--- config.mk ---
export PLATFORM = asap7
export DESIGN_NAME = alarm_ringer
export DESIGN_NICKNAME = d
export VERILOG_FILES = /design/src/rtl/alarm_ringer.sv
export SDC_FILE = /design/constraint.sdc
export NUM_CORES = 1
export LEC_CHECK = 0
export BUFFER_PORTS_ARGS = -buffer_cell BUFx2_ASAP7_75t_R
export CAP_MARGIN = 10
export CORE_ASPECT_RATIO = 0.5
export CORE_MARGIN = 1
export CORE_UTILIZATION = 55
export CORNER = BC
export CTS_BUF_LIST = BUFx16f_ASAP7_75t_R
export DETAILED_ROUTE_END_ITERATION = 8
export PLACE_DENSITY = 0.78
export SLEW_MARGIN = 20
export SYNTH_ARGS = -nofsm -noshare
export SYNTH_HDL_FRONTEND = slang
export SYNTH_SLANG_ARGS = --single-unit
--- constraint.sdc ---
# times in ps, capacitances in fF
create_clock -name clk -period 270 [get_ports clk]
set_input_delay 13.5 -clock clk [delete_from_list [all_inputs] [get_ports clk]]
set_output_delay 13.5 -clock clk [all_outputs]
set_load 3 [all_outputs]
--- src/rtl/alarm_ringer.sv ---
// Alarm ringer: IDLE/RING/SNOOZE controller with double-beep buzzer,
// auto-silence timeout and snooze countdown.
module alarm_ringer #(
    parameter int unsigned SNOOZE_SEC   = 300,
    parameter int unsigned RING_MAX_SEC = 60
) (
    input  logic       clk,
    input  logic       rst_n,
    input  logic       tick_1hz,
    input  logic       tick_beep,
    input  logic       alarm_en,
    input  logic       alarm_arm,
    input  logic       key_stop,
    input  logic       key_snooze,
    output logic       buzzer,
    output logic       ringing,
    output logic       snoozing,
    output logic [8:0] snooze_left
);

    typedef enum logic [1:0] {
        IDLE   = 2'd0,
        RING   = 2'd1,
        SNOOZE = 2'd2
    } state_e;

    localparam logic [8:0] SNOOZE_LOAD = 9'(SNOOZE_SEC);
    localparam logic [6:0] RING_LAST   = 7'(RING_MAX_SEC - 1);

    state_e     state_q;
    logic       alarm_en_q;
    logic [6:0] ring_sec_q;
    logic [2:0] phase_q;
    logic [8:0] snooze_left_q;
    logic       rise;

    // Only a fresh rising edge of the match window may start ringing.
    assign rise = alarm_en & ~alarm_en_q;

    // State machine; priority is disarm, stop, snooze, then tick events.
    always_ff @(posedge clk or negedge rst_n) begin
        if (!rst_n) begin
            state_q       <= IDLE;
            alarm_en_q    <= 1'b0;
            ring_sec_q    <= 7'd0;
            phase_q       <= 3'd0;
            snooze_left_q <= 9'd0;
        end else begin
            alarm_en_q <= alarm_en;
            if (!alarm_arm) begin
                state_q       <= IDLE;
                snooze_left_q <= 9'd0;
            end else begin
                case (state_q)
                    IDLE: begin
                        if (rise) begin
                            state_q    <= RING;
                            ring_sec_q <= 7'd0;
                            phase_q    <= 3'd0;
                        end
                    end
                    RING: begin
                        if (key_stop) begin
                            state_q       <= IDLE;
                            snooze_left_q <= 9'd0;
                        end else if (key_snooze) begin
                            state_q       <= SNOOZE;
                            snooze_left_q <= SNOOZE_LOAD;
                        end else begin
                            if (tick_1hz) begin
                                // The timeout tick leaves RING, so no wrap.
                                if (ring_sec_q == RING_LAST) begin
                                    state_q <= IDLE;
                                end
                                ring_sec_q <= ring_sec_q + 7'd1;
                            end
                            if (tick_beep) begin
                                phase_q <= phase_q + 3'd1;
                            end
                        end
                    end
                    SNOOZE: begin
                        if (key_stop) begin
                            state_q       <= IDLE;
                            snooze_left_q <= 9'd0;
                        end else if (tick_1hz) begin
                            // Last second of snooze re-enters RING fresh.
                            if (snooze_left_q <= 9'd1) begin
                                state_q       <= RING;
                                ring_sec_q    <= 7'd0;
                                phase_q       <= 3'd0;
                                snooze_left_q <= 9'd0;
                            end else begin
                                snooze_left_q <= snooze_left_q - 9'd1;
                            end
                        end
                    end
                    default: begin
                        state_q       <= IDLE;
                        snooze_left_q <= 9'd0;
                    end
                endcase
            end
        end
    end

    // Outputs decoded purely from registered state.
    assign ringing     = (state_q == RING);
    assign snoozing    = (state_q == SNOOZE);
    assign snooze_left = snooze_left_q;
    assign buzzer      = ringing & ((phase_q == 3'd0) | (phase_q == 3'd2));

endmodule

Yosys cells after proc, flatten, opt, wreduce, memory -nomap -nowiden:

Index checks and enable logic that the tools add are counted.

* logic and storage cells: 72
* output and inout port bits: 12
* flip-flop bits (word level): 22

* reduce and logical (&&, ||, !) cells: 7
* bitwise operators: 4
* mux-type cells: 33
* add/subtract/negate cells: 3
* $lt $le $gt $ge: 1
* equal/unequal tests: 19

Operators with widths (number)
* 9-bit two-way mux: 6
* 7-bit two-way mux: 7
* 9-bit case mux with 3 select lines: 1
* 3-bit two-way mux: 7
* 7-bit case mux with 3 select lines: 1
* 2-bit two-way mux: 9
* 9-bit AND reduction: 2
* 2-bit != test, second input constant: 8
* 9-bit by 1-bit <= comparator with 1-bit output, second input constant: 1
* 3-bit case mux with 3 select lines: 1
* 9-bit by 1-bit subtractor with 9-bit output, second input constant: 1
* 4-bit != test, second input constant: 2
* 7-bit by 1-bit adder with 7-bit output, second input constant: 1
* 7-bit by 6-bit equality test with 1-bit output, second input constant: 1
* 2-bit case mux with 3 select lines: 1
* 5-bit by 4-bit != test with 1-bit output, second input constant: 1
* 5-bit != test, second input constant: 1
* 5-bit AND reduction: 1
* 4-bit by 3-bit != test with 1-bit output, second input constant: 1
* 3-bit by 1-bit adder with 3-bit output, second input constant: 1
* 3-bit by 2-bit equality test with 1-bit output, second input constant: 1
* 3-bit zero test: 1
* 3-bit != test, second input constant: 1
* 3-bit AND reduction: 1
* 8 further kinds: 9

Logic depth before layout (Yosys ltp):

Gate-level depths: netlist of run 1.

* depth in word-level cells: 7
* gate-level depth with buffers: 8
* mapped depth without buffers: 6

Worst setup path after synthesis of run 1:

OpenSTA, ideal clock, no wires.

* kind: register -> register
* from: reg state_q[0]
* to: reg snooze_left_q[2], in the netlist snooze_left[2]
* arrival time: 168.4 ps
* stages on the path, launching flop included: 9
* required time: 255.2 ps
* setup slack: 86.8 ps
* buffers on the path: 3
* period minus slack after synthesis: 183.2 ps
* cell sequence: DFFASRHQNx1 BUFx6f INVx3 OA21x2 OA33x2 BUFx3 BUFx6f OAI21x1 AO221x2

* word-level cells in the longest chain between the ends: 3
* elaborated cells on any way between the ends: 9
* classes of those cells: eq/ne (5); mux (2); reduce/logical (2)

RTL lines
* start: declaration: RTL line 30 `state_e state_q;`
* start signal: assignment: RTL line 43 `state_q <= IDLE;`
* start signal: assignment: RTL line 51 `state_q <= IDLE;`
* start signal: assignment: RTL line 57 `state_q <= RING;`
* 2-bit by 1-bit equality test with 1-bit output (tied with other cells): RTL line 54 `case (state_q)`
* 4-bit != test (no source line) (tied with other cells)
* 3-bit AND reduction (no source line) or 9-bit two-way mux (tied branches)
* end signal: assignment: RTL line 94 `snooze_left_q <= snooze_left_q - 9'd1;`
* end: declaration: RTL line 34 `logic [8:0] snooze_left_q;`

Several ways; a longest one is shown, not always the timed one.
A chain may end at the register's enable or synchronous reset.

Final worst setup path of run 1:

* from: reg state_q[0]
* to: out buzzer

* word-level cells in the longest chain between the ends: 2

RTL lines
* 2-bit by 1-bit equality test with 1-bit output: RTL line 108 `assign ringing = (state_q == RING);`
* 1-bit bitwise AND: RTL line 111 `assign buzzer = ringing & ((phase_q == 3'd0) | (phase_q == 3'd2));`
* end: declaration: RTL line 15 `output logic buzzer,`

No other way between the ends.

==> impl_metrics.csv, run 1 <==
group,metric,value,unit
finish,fin_nets,200,
cts,cts.sinks,22,
synthesis,ys_ff_latch,22,
sta,clock.fmax,4.72,GHz
setup_path,setup.worst_path.end,"buzzer",
die,fp.dieH,6.33,um
route,wl,365,um
power_and_ir_drop,powerDensity,11000,nW/um^2
route,via_per_inst,7.00,
hold_path,min_path_type,"in2async",
setup_path,path_buf_inv,3,
route,dr.pass1.iters,4,
route,ant_nets,0,
setup_path,required,257,ps
placement,gp_congestion,0.508,
synthesis,synth_top_cell_area_share,40.5,%
power_and_ir_drop,intPower,191,uW
sta,worstMarginPinSlew,74.2,ps
synthesis,synth-seq-area-share,40.5,%
synthesis,synth_commonest_cells,"INVx1 (26), DFFASRHQNx1 (22), AND2x2 (12), AND3x1 (12), AO221x1 (10)",
cts,numCtsBuffers,3,
cts,clk_pin_slew,8,ps
run_status,status,"completed",
cts,insertion_delay,29,ps
power_and_ir_drop,clockPowerShare,54.9,%
power_and_ir_drop,vdd_ir_drop_max,3950,uV
sta,min_period_over_period,78.5,%
sta,fin_crit,212,ps
cts,cts_setup_buffers,0,
power_and_ir_drop,power_frac_seq,28.8,%
sta,setup_violations,0,
finish,stdcell_count,220,
route,wl_per_cell,1.66,um
setup_path,worstSetupPathDepth,5,
die,coreArea,34.8,sq um
placement,io_buffer_count,19,
sta,setup_slack,57.9,ps
sta,rsz0062_at_grt,"no",
setup_path,rrSetupSlack,60,ps
setup_path,slowest_delay,63,ps
die,die_w,10.7,um
global_route,grt-ovfl-total,0,
setup_path,path_cells,"INVx3 > NAND2x2 > INVx1 > AND3x1 > BUFx2",
setup_path,slowest_stage,"DFFASRHQNx1",
route,route.detailed.drc,0,
placement,preCtsSetupSlack,62.2,ps
cts,root_buffer,"BUFx16f",
synthesis,synth-main-ff-cell,"DFFASRHQNx1",
die,rows,15,
setup_path,r2r_cells,5,
synthesis,synth_top_area_cell,"DFFASRHQNx1",
synthesis,yosys-top-cells-area,"DFFASRHQNx1 (41%), AO221x1 (7.1%), INVx1 (5.5%), AND2x2 (5.1%), AND3x1 (5.1%)",
sta,fin_tns_setup,0,ps
flow_run,drv_cap,0,
cts,cts.path.max_buffers,2,
global_route,grt_util_all_layers,7.10,%
synthesis,synthCells,151,
sta,maxSlewViolCount,0,
die,start_util,59.2,%
power_and_ir_drop,p_leak,12.2,nW
power_and_ir_drop,pwr-share-comb,16.3,%
power_and_ir_drop,switching_share,27.9,%
global_route,grt_pass1_vias,1398,
setup_path,crit_path_start,"state_q[0]",
setup_path,start_kind,"register",
die,dieArea,67.4,sq um
setup_path,cp-end-kind,"primary output",
setup_path,cp_top_family,"buffers and inverters",
route,drtIter0Drc,58,
finish,nFillCells,194,
synthesis,avgSynthCellArea,0.136,sq um
sta,final-hold-violation-count,0,
synthesis,synth_cell_types,33,
setup_path,r2r-end,"snooze_left[2]",
sta,relSlewSlack,76.8,%
route,num_vias,1541,
cts,ctsHoldBuffers,3,
setup_path,critPathArrivalTime,199,ps
synthesis,yosysMostFrequentCell,"INVx1",
power_and_ir_drop,p_sw,73.8,uW
setup_path,r2r_start,"state_q[0]",
finish,num_antenna_cells,0,
setup_path,path_max_fanout,12,
setup_path,setup.worst_path.class,"reg2out",
placement,post-dp-hpwl,269,um
cts,tritoncts,"done",
sta,skew,1.25,ps
synthesis,async_flop_share,100,%
finish,syn_to_final_growth,17.3,%
synthesis,netlist_area,20.6,sq um
global_route,grt_max_degree,23,
cts,cts_resized,0,
die,io_pins,20,
synthesis,yosys_warnings,1,
placement,dp_cells,214,
global_route,grt_pass1_wl,621,um
finish,drive_above_1_share,28.4,%
cts,htreeDepth,1,
how the worst min path moves through the flow:
| stage | from | depth (start not counted) | end | slack [ps] |
|---|---|---|---|---|
| after floorplan | rst_n | 0 | alarm_en_q | -3 |
| after global placement | alarm_en | 1 | alarm_en_q | 18 |
| after detailed placement | alarm_en | 1 | alarm_en_q | 18 |
| after CTS | rst_n | 2 | ring_sec_q[4] | 6 |
| after global routing | rst_n | 2 | alarm_en_q | 6 |
| final | rst_n | 2 | ring_sec_q[4] | 5 |
stage by stage:
step / cell area, sq um / power [mW] / utilization (%) / hold slack (ps)
after floorplan: 21.5 / 0.113 / - / -3.40
after global placement: 23.0 / 0.119 / 66.0 / 17.8
after detailed placement: 23.0 / 0.119 / 66.0 / 18.0
after CTS: 24.1 / 0.266 / 69.4 / 6.16
after global routing: 24.1 / 0.271 / 69.4 / 6.17
final: 24.1 / 0.265 / 69.4 / 4.52
cells by family after synthesis:
| logic type | share of synthesized area, % |
|---|---|
| buf+inv | 9.77 |
| flops | 40.5 |
| simple gates | 26.6 |
| other cells | 0.212 |
| compound gates | 22.9 |
cell usage in the layout (no fill, tap or decap), types with 2 or more instances in the layout:
| master | instances |
|---|---|
| BUFx16f | 3 |
| OR3x1 | 2 |
| AND3x1 | 12 |
| NAND2x1 | 5 |
| BUFx2 | 22 |
| TIEHIx1 | 22 |
| OA21x2 | 3 |
| AND4x1 | 2 |
| AOI21x1 | 3 |
| OAI21x1 | 7 |
| OA211x2 | 3 |
| AO32x1 | 3 |
| OR2x2 | 3 |
| AND2x2 | 12 |
| AO21x1 | 9 |
| DFFASRHQNx1 | 22 |
| INVx1 | 26 |
| AO221x1 | 10 |
| NOR2x1 | 9 |
state kept, by name, summed over array words and instances, names as in the netlist:
register and cells:
alarm_en_q 1, phase_q 3, snooze_left 9, ring_sec_q 7
state_q 2
layer usage:
metal | track usage, % | vias up | wire [um]
M7 | 0 | - | 0
M6 | 0 | 0 | 0
M5 | 2.53 | 0 | 14
M4 | 2.38 | 17 | 31
M3 | 12.7 | 81 | 176
M2 | 17.5 | 863 | 142
M1 | - | 580 | -
power groups by stage:
stage / Clock (mW) / Combinational [mW] / Sequential, mW
5_1_grt: 0.149 / 0.0451 / 0.0763
4_1_cts: 0.147 / 0.0429 / 0.0761
3_5_place_dp: 0 / 0.0418 / 0.0773
3_3_place_gp: 0 / 0.0416 / 0.0772
6_report: 0.145 / 0.0431 / 0.0762
2_1_floorplan: 0 / 0.0364 / 0.0762
area by class of cell:
type                       count  area, sq um  share of cell area, %
tie                           22        0.962                   3.99
tap                           30        0.875                   3.62
sequential                    22         8.34                   34.5
clock buffer                   3        0.962                   3.99
inverter                      27         1.21                   5.01
timing repair buffer          22         1.60                   6.64
multi-input combinational     94         10.2                   42.2
(Power assumes the default switching activity.)
==> run 2, diff against run 1 <==
- ABC_AREA: not set -> 1
- PLACE_DENSITY: 0.78 -> 0.77
- clock period: 270 -> 218 ps (I/O delays scaled with it)
==> impl_metrics.csv, run 2 <==
group,metric,value,unit
run_status,status,"completed",
synthesis,synth_cell_types,30,
sta,worstMarginPinSlew,80.8,ps
setup_path,r2r-end,"snooze_left[4]",
synthesis,async_flop_share,100,%
cts,htreeDepth,1,
setup_path,r2r_start,"state_q[0]",
setup_path,r2r_cells,8,
die,io_pins,20,
route,dr.pass1.iters,4,
finish,drive_above_1_share,22.3,%
setup_path,setup.worst_path.class,"reg2reg",
synthesis,synth-main-ff-cell,"DFFASRHQNx1",
synthesis,yosys_warnings,1,
sta,skew,1.69,ps
synthesis,avgSynthCellArea,0.130,sq um
finish,final_cell_mix,"NAND2x1 (39), INVx1 (31)",
finish,fin_nets,260,
synthesis,yosysMostFrequentCell,"NAND2x1",
route,routed-wl-m3,229,um
power_and_ir_drop,p_sw,198,uW
finish,syn_to_final_growth,16.5,%
cts,root_buffer,"BUFx16f",
cts,cts_setup_buffers,0,
route,m2_length,169,um
flow_run,drv_cap,0,
synthesis,yosys-top-cells-area,"DFFASRHQNx1 (32%), NAND2x1 (13%), OAI21x1 (9.7%), NAND3x1 (7.3%), NOR2x1 (5.3%)",
sta,relSlewSlack,74.8,%
cts,cts.sinks,22,
hold_path,min_path_type,"in2async",
placement,io_buffer_count,19,
global_route,grt_pass1_vias,1780,
sta,fin_crit,208,ps
global_route,grt_util_all_layers,7.36,%
route,via_per_inst,6.26,
placement,gp_congestion,0.562,
die,die_w,11.8,um
setup_path,rrSetupSlack,10,ps
sta,fin_tns_setup,0,ps
sta,min_period_over_period,95.3,%
global_route,grt_max_degree,23,
setup_path,critPathArrivalTime,223,ps
sta,maxSlewViolCount,0,
die,start_util,58.9,%
cts,ctsHoldBuffers,3,
setup_path,required,233,ps
synthesis,synth_top_cell_area_share,31.5,%
sta,hold_slack,0.444,ps
cts,cts_resized,0,
finish,final_common_cell,"NAND2x1",
sta,clock.fmax,4.81,GHz
finish,nFillCells,260,
placement,post-dp-hpwl,350,um
synthesis,yosys.area_share.simple,37.5,%
synthesis,netlist_area,26.4,sq um
power_and_ir_drop,vdd_ir_drop_max,8570,uV
synthesis,synth_top_area_cell,"DFFASRHQNx1",
synthesis,synth_compound_area_share,18.4,%
synthesis,synth_comb_area_leader,"simple AND/OR/NAND/NOR gates",
power_and_ir_drop,p_leak,17.0,nW
power_and_ir_drop,switching_share,39.7,%
synthesis,ys_ff_latch,22,
sta,setup_violations,0,
synthesis,synthCells,203,
power_and_ir_drop,powerDensity,16200,nW/um^2
cts,tritoncts,"done",
setup_path,start_kind,"register",
route,wl_m4,39,um
global_route,grt_pass1_wl,782,um
finish,largest_register_ffs,9,
cts,clk_pin_slew,9,ps
finish,num_antenna_cells,0,
cts,insertion_delay,29,ps
setup_path,path_max_fanout,14,
route,route.detailed.drc,0,
sta,rsz0062_at_grt,"no",
route,wl,453,um
route,num_vias,1783,
cts,cts.path.max_buffers,2,
finish,fin_util,68.7,%
route,wl_per_cell,1.59,um
synthesis,synth_commonest_cells,"NAND2x1 (39), INVx1 (31), DFFASRHQNx1 (22), OAI21x1 (22), NOR2x1 (16)",
die,dieArea,81.5,sq um
die,coreArea,44.9,sq um
die,rows,17,
power_and_ir_drop,pwr-share-comb,34.6,%
power_and_ir_drop,power_frac_seq,27.1,%
synthesis,synth-adder-area-share,0,%
cts,numCtsBuffers,3,
route,ant_nets,0,
sta,final-hold-violation-count,0,
power_and_ir_drop,clockPowerShare,38.3,%
synthesis,synth-seq-area-share,31.5,%
route,drtIter0Drc,35,
die,fp.dieH,6.90,um
power_and_ir_drop,intPower,301,uW
global_route,grt-ovfl-total,0,
setup_path,cp-end-kind,"register",
synthesis,synth_xor_area_share,3.70,%
## run 2: cell type report
cell class | instances | area [sq um] | area share, %
Clock buffer | 3 | 0.962 | 3.12
Clock inverter | 1 | 0.0729 | 0.237
Inverter | 34 | 1.62 | 5.25
Multi-Input combinational cell | 142 | 15.8 | 51.2
Sequential cell | 22 | 8.34 | 27.1
Tap cell | 34 | 0.991 | 3.22
Tie cell | 22 | 0.962 | 3.12
Timing Repair Buffer | 27 | 2.10 | 6.81
## run 2: metal layers
metal	part of all wire (%)	vias to the layer above	track usage, %
M4	8.6	16	2.99
M2	37	958	15.7
M5	3.3	0	1.86
M6	0	0	0
M3	51	93	15.3
M7	0	-	0
M1	-	716	-
## run 2: cells by family after synthesis
| logic type | after synthesis |
|---|---|
| XOR/XNOR | 6 |
| other | 1 |
| AND/OR/NAND/NOR | 93 |
| AO/OA/AOI/OAI | 43 |
| buffers and inverters | 38 |
| flip-flops | 22 |
## run 2: critical path: stages (launching register included)
cell,delay (ps)
DFFASRHQNx1,63
BUFx3,24
NOR2x2,17
AND3x4,27
NOR2x2,9
NAND2x2,9
BUFx6f,20
NAND2x1,12
OAI21x1,7
## run 2: worst max path at each step
| stage | from | endpoint | slack, ps | cells after the start |
|---|---|---|---|---|
| finish | state_q[0] | snooze_left[4] | 10 | 8 |
| global route | state_q[0] | snooze_left[4] | 3 | 8 |
| CTS | state_q[0] | snooze_left[4] | 10 | 8 |
| detailed placement | state_q[0] | snooze_left[4] | 11 | 8 |
| global placement | state_q[0] | snooze_left[4] | 14 | 8 |
| floorplan | state_q[1] | snooze_left[2] | 18 | 8 |
## run 2: power by group through the flow
stage	registers (mW)	logic, mW	clock network (mW)
6_report	0.135	0.173	0.191
5_1_grt	0.137	0.181	0.196
4_1_cts	0.135	0.173	0.193
3_5_place_dp	0.137	0.171	0
3_3_place_gp	0.137	0.170	0
2_1_floorplan	0.133	0.154	0
## run 2: stage by stage
stage / power (mW) / setup slack, ps / area [sq um] / cells
after floorplan: 0.287 / 18.4 / 27.4 / 224
after global placement: 0.306 / 14.4 / 29.6 / 278
after detailed placement: 0.308 / 11.4 / 29.6 / 278
after CTS: 0.501 / 9.80 / 30.8 / 285
after global routing: 0.514 / 3.30 / 30.8 / 285
final: 0.499 / 10.2 / 30.8 / 285
